===== config.mk =====
export PLATFORM = ihp-sg13g2
export DESIGN_NAME = hoeraa_error_monitor
export DESIGN_NICKNAME = d
export VERILOG_FILES = /design/src/rtl/approx_adder_pkg.sv /design/src/rtl/abs_diff.sv /design/src/rtl/hoeraa_error_monitor.sv
export SDC_FILE = /design/constraint.sdc
export NUM_CORES = 1
export LEC_CHECK = 0
export BUFFER_PORTS_ARGS = -buffer_cell sg13g2_buf_1
export CORE_MARGIN = 20
export CORE_UTILIZATION = 32
export DETAILED_ROUTE_END_ITERATION = 8
export PLACE_DENSITY = 0.53
export SLEW_MARGIN = 20
export SYNTH_ARGS = -nofsm -noshare
export SYNTH_HDL_FRONTEND = slang
export SYNTH_SLANG_ARGS = --single-unit

===== constraint.sdc =====
create_clock -name clk -period 2.9 [get_ports clk]
set_input_delay 0.145 -clock clk [delete_from_list [all_inputs] [get_ports clk]]
set_output_delay 0.145 -clock clk [all_outputs]
set_load 0.02 [all_outputs]

===== src/rtl/approx_adder_pkg.sv =====
// Shared definitions for the approximate-adder error monitors.
package approx_adder_pkg;

  // Monitor FSM state encoding, kept as plain constants for legacy tools.
  typedef logic [1:0] mon_state_t;

  localparam mon_state_t ST_IDLE  = 2'd0;
  localparam mon_state_t ST_RUN   = 2'd1;
  localparam mon_state_t ST_DRAIN = 2'd2;
  localparam mon_state_t ST_DONE  = 2'd3;

  // Error distance width: an N-bit adder produces an N+1-bit result, so the
  // exact-vs-approximate distance needs N+1 bits as well.
  function automatic int ed_width(input int n);
    return n + 1;
  endfunction

endpackage


===== src/rtl/abs_diff.sv =====
// Combinational unsigned absolute difference |a - b| of two W-bit values.
module abs_diff #(
  parameter int W = 17
) (
  input  logic [W-1:0] a,
  input  logic [W-1:0] b,
  output logic [W-1:0] diff
);

  logic [W:0] w_delta;

  // One extra bit holds the borrow so the difference never wraps; a set
  // borrow means b > a and the two's-complement negation recovers b - a.
  always_comb begin
    w_delta = {1'b0, a} - {1'b0, b};
    if (w_delta[W]) begin
      diff = W'(-w_delta);
    end else begin
      diff = w_delta[W-1:0];
    end
  end

endmodule


===== src/rtl/hoeraa_error_monitor.sv =====
// Error-statistics monitor for the HOERAA approximate adder: recomputes the
// exact sum, derives the error distance and accumulates count/sum/max over
// a run of SAMPLES accepted operand pairs.
module hoeraa_error_monitor
  import approx_adder_pkg::*;
#(
  parameter int N       = 16,
  parameter int SAMPLES = 1024,
  parameter int CNT_W   = 16
) (
  input  logic                  clk,
  input  logic                  rst,
  input  logic                  start,
  input  logic                  in_valid,
  output logic                  in_ready,
  input  logic [N-1:0]          x,
  input  logic [N-1:0]          y,
  input  logic [N-1:0]          approx_s,
  input  logic                  approx_co,
  output logic                  busy,
  output logic                  done,
  output logic [CNT_W-1:0]      err_count,
  output logic [N+CNT_W:0]      ed_sum,
  output logic [N:0]            ed_max
);

  localparam int ED_W  = ed_width(N);
  localparam int SUM_W = N + 1 + CNT_W;
  localparam logic [CNT_W-1:0] LAST_CNT = CNT_W'(SAMPLES);

  // A run length of zero, or one the sample counter cannot reach, is illegal.
  if (SAMPLES < 1 || longint'(SAMPLES) > ((longint'(1) << CNT_W) - 1)) begin : g_bad_samples
    $error("hoeraa_error_monitor: SAMPLES out of range for CNT_W");
  end

  mon_state_t         r_state;
  logic               r_in_ready;
  logic               r_busy;
  logic               r_done;
  logic [CNT_W-1:0]   r_cnt;
  logic [ED_W-1:0]    r_stage_ed;
  logic               r_stage_vld;
  logic [CNT_W-1:0]   r_err_count;
  logic [SUM_W-1:0]   r_ed_sum;
  logic [ED_W-1:0]    r_ed_max;

  mon_state_t         w_next_state;
  logic               w_accept;
  logic               w_start_run;
  logic               w_last;
  logic [ED_W-1:0]    w_exact;
  logic [ED_W-1:0]    w_approx;
  logic [ED_W-1:0]    w_ed;

  assign w_exact  = {1'b0, x} + {1'b0, y};
  assign w_approx = {approx_co, approx_s};

  abs_diff #(.W(ED_W)) u_abs_diff (
    .a    (w_exact),
    .b    (w_approx),
    .diff (w_ed)
  );

  assign w_accept    = (r_state == ST_RUN) && r_in_ready && in_valid;
  assign w_start_run = start && ((r_state == ST_IDLE) || (r_state == ST_DONE));
  assign w_last      = (r_cnt + 1'b1) == LAST_CNT;

  // Next-state logic; start is only honoured when no run is in flight.
  always_comb begin
    w_next_state = r_state;
    case (r_state)
      ST_IDLE:  if (start) w_next_state = ST_RUN;
      ST_RUN:   if (w_accept && w_last) w_next_state = ST_DRAIN;
      ST_DRAIN: w_next_state = ST_DONE;
      ST_DONE:  if (start) w_next_state = ST_RUN;
      default:  w_next_state = ST_IDLE;
    endcase
  end

  // FSM, registered handshake/status flags, sample counter, ED stage and
  // accumulators. Status flags are derived from the next state so they line
  // up with the state register and never see in_valid combinationally.
  always_ff @(posedge clk) begin
    if (rst) begin
      r_state     <= ST_IDLE;
      r_in_ready  <= 1'b0;
      r_busy      <= 1'b0;
      r_done      <= 1'b0;
      r_cnt       <= '0;
      r_stage_ed  <= '0;
      r_stage_vld <= 1'b0;
      r_err_count <= '0;
      r_ed_sum    <= '0;
      r_ed_max    <= '0;
    end else begin
      r_state     <= w_next_state;
      r_in_ready  <= (w_next_state == ST_RUN);
      r_busy      <= (w_next_state == ST_RUN) || (w_next_state == ST_DRAIN);
      r_done      <= (w_next_state == ST_DONE);
      r_stage_vld <= w_accept;
      if (w_accept) begin
        r_stage_ed <= w_ed;
        r_cnt      <= r_cnt + 1'b1;
      end
      if (w_start_run) begin
        r_cnt       <= '0;
        r_err_count <= '0;
        r_ed_sum    <= '0;
        r_ed_max    <= '0;
      end else if (r_stage_vld) begin
        r_ed_sum    <= r_ed_sum + SUM_W'(r_stage_ed);
        r_err_count <= r_err_count + CNT_W'(r_stage_ed != '0);
        if (r_stage_ed > r_ed_max) begin
          r_ed_max <= r_stage_ed;
        end
      end
    end
  end

  assign in_ready  = r_in_ready;
  assign busy      = r_busy;
  assign done      = r_done;
  assign err_count = r_err_count;
  assign ed_sum    = r_ed_sum;
  assign ed_max    = r_ed_max;

endmodule


==> impl_metrics.env, run 1 <==
export IMPL_rsz0062_at_grt="false"
export IMPL_hold_depth=2
export IMPL_start_util_pct=32.8
export IMPL_cts_hold_buf=0
export IMPL_antenna_found_initial=0
export IMPL_ir_drop_mv=7.76
export IMPL_grt_overflow_total=0
export IMPL_final_seq_area_mm2=0.00514
export IMPL_max_clock_freq_mhz=388
export IMPL_grt_use_metal2_pct=13.7
export IMPL_total_leakage_power_uw=1.76
export IMPL_tightest_slew_ps=308
export IMPL_yosysMostFrequentCell="nor2_1"
export IMPL_grt_pass1_vias=7298
export IMPL_die_area_mm2=0.0639
export IMPL_busiest_layer="Metal2"
export IMPL_finalHoldViolCount=0
export IMPL_drv_cap=0
export IMPL_postSynthAreaPerCell_um2=13.7
export IMPL_relSlewSlack_pct=87.7
export IMPL_r2r_start="ed_sum[0]$_SDFFE_PP0P_"
export IMPL_place_congestion=0.535
export IMPL_synth_distinct_cells=34
export IMPL_crit_chain="buf_1 > xnor2_1 > xnor2_1 > o21ai_1 > a221oi_1 > a221oi_1 > o21ai_1 > and2_1 > nand4_1 > a221oi_1 > nand4_1 > nand4_1 > buf_2 > buf_1 > o21ai_1 > nor2_1 > or4_1 > nand3_1"
export IMPL_post_route_util_pct=38.1
export IMPL_slowest_stage="a221oi_1"
export IMPL_clockRootBuffer="buf_8"
export IMPL_worst_endpoint_required_ps=3070
export IMPL_cts_tree="done"
export IMPL_fin_nets=1351
export IMPL_slowest_delay_ps=280
export IMPL_synthCells=1055
export IMPL_die_y_um=253
export IMPL_dp_hpwl_um=23200
export IMPL_yosys_mux_area_fraction_pct=2.76
export IMPL_synth_flop_cell="dfrbpq_1"
export IMPL_drcViolationCount=0
export IMPL_rr_endpoint="ed_sum[32]$_SDFFE_PP0P_"
export IMPL_area_delta_synth_final_pct=16.1
export IMPL_grtUsagemetal3_pct=10.1
export IMPL_drt_wl_total_um=28100
export IMPL_core_mm2=0.0441
export IMPL_port_buffers=121
export IMPL_ys_ff_latch=105
export IMPL_cts_htree_levels=4
export IMPL_drt_iter0_markers=221
export IMPL_setup_violations=0
export IMPL_synth_comb_area_leader="simple AND/OR/NAND/NOR gates"
export IMPL_cp_data_arrival_time_ps=2750
export IMPL_multi_input_area_mm2=0.00853
export IMPL_finalCritPeriodShare_pct=88.9
export IMPL_drv_slew=0
export IMPL_period_needed_ps=2580
export IMPL_cts_path_max_buffers=2
export IMPL_n_antenna_cell=0
export IMPL_clkTransAtPathRegs_ps=30
export IMPL_end_kind="flip-flop"
export IMPL_synth_xor_area_share_pct=15.6
export IMPL_hp_start="rst"
export IMPL_grt_pass1_wl_um=45100
export IMPL_nFillCells=2884
export IMPL_cts_sinks=105
export IMPL_fin_tns_setup_ps=0
export IMPL_p_per_area_mw_per_mm2=234
export IMPL_drive_gt1_share_pct=1.77
export IMPL_r2r_slack_ps=440
export IMPL_worstSetupStartpoint="y[1]"
export IMPL_yosys_warnings=1
export IMPL_yosys_top_cells_area="dfrbpq_1 (36%), xnor2_1 (10%), nor2_1 (7.8%)"
export IMPL_cp_max_fo=8
export IMPL_synth_compound_area_share_pct=12.7
export IMPL_finClkSkew_ps=5.05
export IMPL_ff2ff_path_depth=15
export IMPL_worstSetupPathType="input port to flip-flop"
export IMPL_violations="fanout limit"
export IMPL_num_rows=55
export IMPL_cts_setup_buffers=0
export IMPL_die_w_um=253
export IMPL_critPathLaunchType="input port"
export IMPL_grt_max_degree=17
export IMPL_globalRoutemetal4Util_pct=0
export IMPL_viasPerCell=5.44
export IMPL_wire_per_inst_um=21.5
export IMPL_postRouteAntennaNets=0
export IMPL_yosysTopAreaCell="dfrbpq_1"
export IMPL_clock_latency_ps=300
export IMPL_io_pins=122
export IMPL_synth_yosys_seq_area_share_pct=35.5
export IMPL_numCtsBuffers=17
export IMPL_via_count=7093
export IMPL_firstDrtPassIters=4
export IMPL_drv_fanout=1
export IMPL_synth_area_mm2=0.0145
export IMPL_synth_common_cells="nor2_1 (155), nand2_1 (110), dfrbpq_1 (105)"
export IMPL_track_usage_pct=5.86
export IMPL_synth_top_area_share_pct=35.5
export IMPL_hold_path_end="busy$_SDFF_PP0_"
export IMPL_taps=0
export IMPL_status="complete, but fails checks"
export IMPL_hp_class="input port to flip-flop"
export IMPL_yosys_area_share_simple_pct=27.8
## timing repair
item,CTS,global route
endpoints found under the hold margin,0,0
gates resized for setup,0,1
setup endpoints to repair,0,2
## registers in the layout (all words and copies together) (netlist names)
register,flops
busy,1
done,1
ed_max,17
ed_sum,33
err_count,16
in_ready,1
r_cnt,16
r_stage_ed,17
r_stage_vld,1
r_state,2
## through the flow
step / hold slack (ps) / power, uW / instances / worst slack, ps / area [um2]
after floorplan: 235 / 2550 / 1159 / 342 / 15200
after global routing: 94.3 / 4120 / 1303 / 44.0 / 16800
after global placement: 298 / 2670 / 1279 / 152 / 16000
final: 83.0 / 3930 / 1303 / 322 / 16800
after detailed placement: 300 / 2680 / 1279 / 4.34 / 16000
after CTS: 83.1 / 3970 / 1303 / 270 / 16800
## final cells by class
type / count / share of cell area, %
Multi-Input combinational cell: 838 / 50.7
Sequential cell: 105 / 30.6
Timing Repair Buffer: 182 / 7.88
Tie cell: 105 / 4.53
Clock buffer: 17 / 4.46
Inverter: 49 / 1.59
Clock inverter: 7 / 0.227
## power by group
group	switching, uW	internal [uW]
Combinational	384	281
Sequential	11.7	1980
Clock	440	833
Total	836	3090
## layer usage
metal	up-vias	wire length (um)	share of wire, %
Metal5	-	0	0
Metal4	0	203	0.72
Metal3	44	13300	47
Metal2	3070	14600	52
Metal1	3979	-	-
## critical path: cells and delay by family
family | cells | cell delay, ps
AO/OA/AOI/OAI | 6 | 1130
AND/OR/NAND/NOR | 7 | 840
buffers and inverters | 3 | 340
XOR/XNOR | 2 | 300
## worst max path at each step
stage                                        to  slack, ps  cells past startpoint
CTS                     ed_sum[32]$_SDFFE_PP0P_        270                     15
global route         r_stage_ed[1]$_SDFFE_PP0P_         40                     18
detailed placement   r_stage_ed[1]$_SDFFE_PP0P_          4                     18
global placement     r_stage_ed[1]$_SDFFE_PP0P_        150                     18
floorplan           r_stage_ed[11]$_SDFFE_PP0P_        340                     20
finish               r_stage_ed[1]$_SDFFE_PP0P_        320                     18
## layout by cell type, fill, tap and decap left out, types with 24 or more instances in the layout
| master | netlist | layout |
|---|---|---|
| buf_1 | 51 | 180 |
| nor2_1 | 155 | 155 |
| nand2_1 | 110 | 110 |
| dfrbpq_1 | 105 | 105 |
| tiehi | 1 | 105 |
| xnor2_1 | 101 | 101 |
| o21ai_1 | 64 | 64 |
| a21oi_1 | 59 | 59 |
| inv_1 | 49 | 56 |
| xor2_1 | 55 | 55 |
| nand3_1 | 46 | 46 |
| nor2b_1 | 26 | 26 |
| and2_1 | 26 | 26 |
| nor3_1 | 25 | 24 |
## kinds of logic after synthesis
logic type             count (synthesis)
AO/OA/AOI/OAI                        180
XOR/XNOR                             156
buffers and inverters                111
flip-flops                           105
multiplexers                          22
other                                  1
AND/OR/NAND/NOR                      480
No activity file was read; power rests on OpenSTA's default activity.
==> run 2, diff against run 1 <==
CTS_BUF_LIST = sg13g2_buf_16   (was unset)
SYNTH_HIERARCHICAL = 1   (was unset)
==> run 2 against run 1 <==
  * The run ends with fanout limit, setup timing unresolved
  * First-iteration DRC count is 51% higher
  * Clock skew is 1.5 ps higher
  * Sequential power hardly changed
  * Combinational power is 49% higher
  * Fmax is 11% lower
  * Sequential cell count stayed put
  * Die area is 6.2% higher
  * Clock power hardly changed
  * Global-route usage is 0.26 points higher
  * Worst setup slack worse by 330 ps
  * Via count is 16% higher
  * Core utilization is 1.0 points higher
==> impl_metrics.env, run 2 <==
export IMPL_viasPerCell=5.55
export IMPL_rsz0062_at_grt="true"
export IMPL_final_seq_area_mm2=0.00514
export IMPL_cp_endpoint="r_stage_ed[11]$_SDFFE_PP0P_"
export IMPL_rr_endpoint="ed_max[0]$_SDFFE_PP0P_"
export IMPL_start_util_pct=32.8
export IMPL_nFillCells=3125
export IMPL_clockRootBuffer="buf_16"
export IMPL_worst_endpoint_required_ps=2990
export IMPL_largest_reg_flops=33
export IMPL_via_count=8228
export IMPL_firstDrtPassIters=4
export IMPL_drcViolationCount=0
export IMPL_finalCritPeriodShare_pct=100
export IMPL_tightest_slew_ps=298
export IMPL_yosysTopAreaCell="dfrbpq_1"
export IMPL_status="complete, but fails checks"
export IMPL_die_area_mm2=0.0678
export IMPL_total_leakage_power_uw=1.86
export IMPL_port_buffers=121
export IMPL_worstSetupPathType="input port to flip-flop"
export IMPL_synthCells=1146
export IMPL_max_clock_freq_mhz=344
export IMPL_num_rows=57
export IMPL_hp_class="input port to flip-flop"
export IMPL_setup_violations=1
export IMPL_yosys_warnings=4
export IMPL_grt_max_degree=17
export IMPL_track_usage_pct=6.12
export IMPL_end_kind="flip-flop"
export IMPL_cts_sinks=105
export IMPL_dp_slack_ps=-206
export IMPL_grt_overflow_total=0
export IMPL_finClkSkew_ps=6.52
export IMPL_cts_htree_levels=4
export IMPL_wire_per_inst_um=21.5
export IMPL_place_congestion=0.543
export IMPL_drv_slew=0
export IMPL_clkTransAtPathRegs_ps=30
export IMPL_synth_area_mm2=0.0155
export IMPL_r2r_slack_ps=580
export IMPL_postRouteAntennaNets=0
export IMPL_cp_max_fo=7
export IMPL_place_area_mm2=0.0174
export IMPL_antenna_found_initial=0
export IMPL_finalHoldViolCount=0
export IMPL_numCtsBuffers=17
export IMPL_ys_ff_latch=105
export IMPL_n_antenna_cell=0
export IMPL_ff2ff_path_depth=13
export IMPL_layout_common_cells="buf_1 (249), nor2_1 (144), nand2_1 (121), dfrbpq_1 (105), tiehi (105)"
export IMPL_grt_pass1_vias=8412
export IMPL_r2r_start="r_stage_ed[1]$_SDFFE_PP0P_"
export IMPL_slowest_delay_ps=210
export IMPL_fin_area_mm2=0.0185
export IMPL_dp_hpwl_um=26500
export IMPL_critPathLaunchType="input port"
export IMPL_power_total_uw=4280
export IMPL_drt_wl_total_um=31900
export IMPL_clock_latency_ps=220
export IMPL_cts_path_max_buffers=2
export IMPL_layout_commonest_cell="buf_1"
export IMPL_drv_cap=0
export IMPL_relSlewSlack_pct=88.1
export IMPL_ir_drop_mv=8.91
export IMPL_timing_final_ws_setup_ps=-10.5
export IMPL_post_route_util_pct=39.1
export IMPL_cts_tree="done"
export IMPL_drv_fanout=1
export IMPL_io_pins=122
export IMPL_core_mm2=0.0474
export IMPL_crit_chain="buf_16 > a22oi_1 > or2_2 > a221oi_1 > buf_2 > o21ai_1 > nand4_1 > a221oi_1 > buf_2 > a22oi_1 > nand3_1 > xnor2_1 > inv_1 > a22oi_1 > buf_1 > nand3b_1 > a21o_1 > nand4_1 > a21o_2 > a21o_1 > nand4_1 > xor2_1 > nand2_1 > a21oi_2"
export IMPL_die_w_um=260
export IMPL_taps=0
export IMPL_period_needed_ps=2910
export IMPL_synth_yosys_seq_area_share_pct=33.1
export IMPL_area_delta_synth_final_pct=19.2
export IMPL_drt_iter0_markers=334
export IMPL_fin_nets=1530
export IMPL_synth_common_cells="nor2_1 (145), nand2_1 (127), dfrbpq_1 (105)"
export IMPL_hold_ws_ps=169
export IMPL_synth_top_area_share_pct=33.1
export IMPL_slowest_stage="a22oi_1"
export IMPL_worstSetupStartpoint="x[0]"
export IMPL_die_y_um=260
export IMPL_yosysMostFrequentCell="nor2_1"
export IMPL_multi_input_area_mm2=0.00939
export IMPL_cts_hold_buf=0
export IMPL_synth_distinct_cells=39
export IMPL_postSynthAreaPerCell_um2=13.6
export IMPL_violations="fanout limit, setup timing"
export IMPL_grt_pass1_wl_um=50400
export IMPL_p_per_area_mw_per_mm2=231
export IMPL_cp_data_arrival_time_ps=3000
export IMPL_drive_gt1_share_pct=4.66
export IMPL_synth_flop_cell="dfrbpq_1"
export IMPL_yosys_top_cells_area="dfrbpq_1 (33%), xnor2_1 (7.8%), nor2_1 (6.8%)"
-- run 2: changes by cell type after synthesis, sizes merged, moves of 8 or more --
cell    delta
a21oi     +18
a221oi     +8
mux2      -13
nand2     +19
nand2b    +23
nor2      -10
nor3      +11
nor4      +10
o21ai      -8
or2        +8
or3        +9
xnor2     -17
-- run 2: final cells by class --
type	instances	area share [%]
multi-input cells	926	50.7
flip-flops and latches	105	27.8
repair buffers	269	11.5
clock buffers	17	4.16
tie cells	105	4.11
inverters	53	1.56
clock inverters	7	0.206
-- run 2: worst max-delay path, delay by kind of cell --
| family | cells | cell delay, ps |
|---|---|---|
| simple gates | 7 | 820 |
| compound gates | 10 | 1280 |
| buf+inv | 5 | 470 |
| xor+xnor | 2 | 280 |
-- run 2: worst min path at each step --
stage                           from                         end  depth (start not counted)
2_1_floorplan                  start         in_ready$_SDFF_PP0_                          2
3_3_place_gp   r_cnt[7]$_SDFFE_PP0P_       r_cnt[7]$_SDFFE_PP0P_                          2
3_5_place_dp   r_cnt[7]$_SDFFE_PP0P_       r_cnt[7]$_SDFFE_PP0P_                          2
4_1_cts                        start         in_ready$_SDFF_PP0_                          3
5_1_grt                          rst  r_stage_ed[2]$_SDFFE_PP0P_                          2
6_report                         rst  r_stage_ed[0]$_SDFFE_PP0P_                          2
-- run 2: stage by stage --
step / cells / setup TNS [ps]
after floorplan: 1250 / 0
after global placement: 1445 / -2050
after detailed placement: 1445 / -2560
after CTS: 1469 / 0
after global routing: 1482 / -3310
final: 1482 / -10.5
-- run 2: cell families (layout without fill, tap and decap cells) --
kind of cell / count (synthesis) / after routing / share of synthesized area [%]
multiplexers: 9 / 9 / 1.05
AND/OR/NAND/NOR: 571 / 571 / 31.9
AO/OA/AOI/OAI: 203 / 203 / 13.6
buffers and inverters: 114 / 346 / 6.92
other: 1 / 105 / 0.0467
XOR/XNOR: 143 / 143 / 13.3
flip-flops: 105 / 105 / 33.1
-- run 2: per-layer routing --
layer / part of all wire [%] / routed length [um] / GRT usage [%] / vias up
Metal5: 0 / 0 / 0 / -
Metal1: - / - / - / 4522
Metal2: 51 / 16200 / 14.1 / 3630
Metal3: 48 / 15300 / 10.7 / 76
Metal4: 1.1 / 360 / 0 / 0
-- run 2: what timing repair did --
action	in CTS	in global routing
hold endpoints to repair	0	0
resized for setup	0	31
setup buffers	0	13
endpoints found under the setup margin	0	16
-- run 2: report_power, final --
part | total [uW] | switching [uW] | internal, uW
Combinational | 991 | 544 | 446
Clock | 1290 | 435 | 853
Sequential | 2000 | 15.4 | 1980
Total | 4280 | 995 | 3280
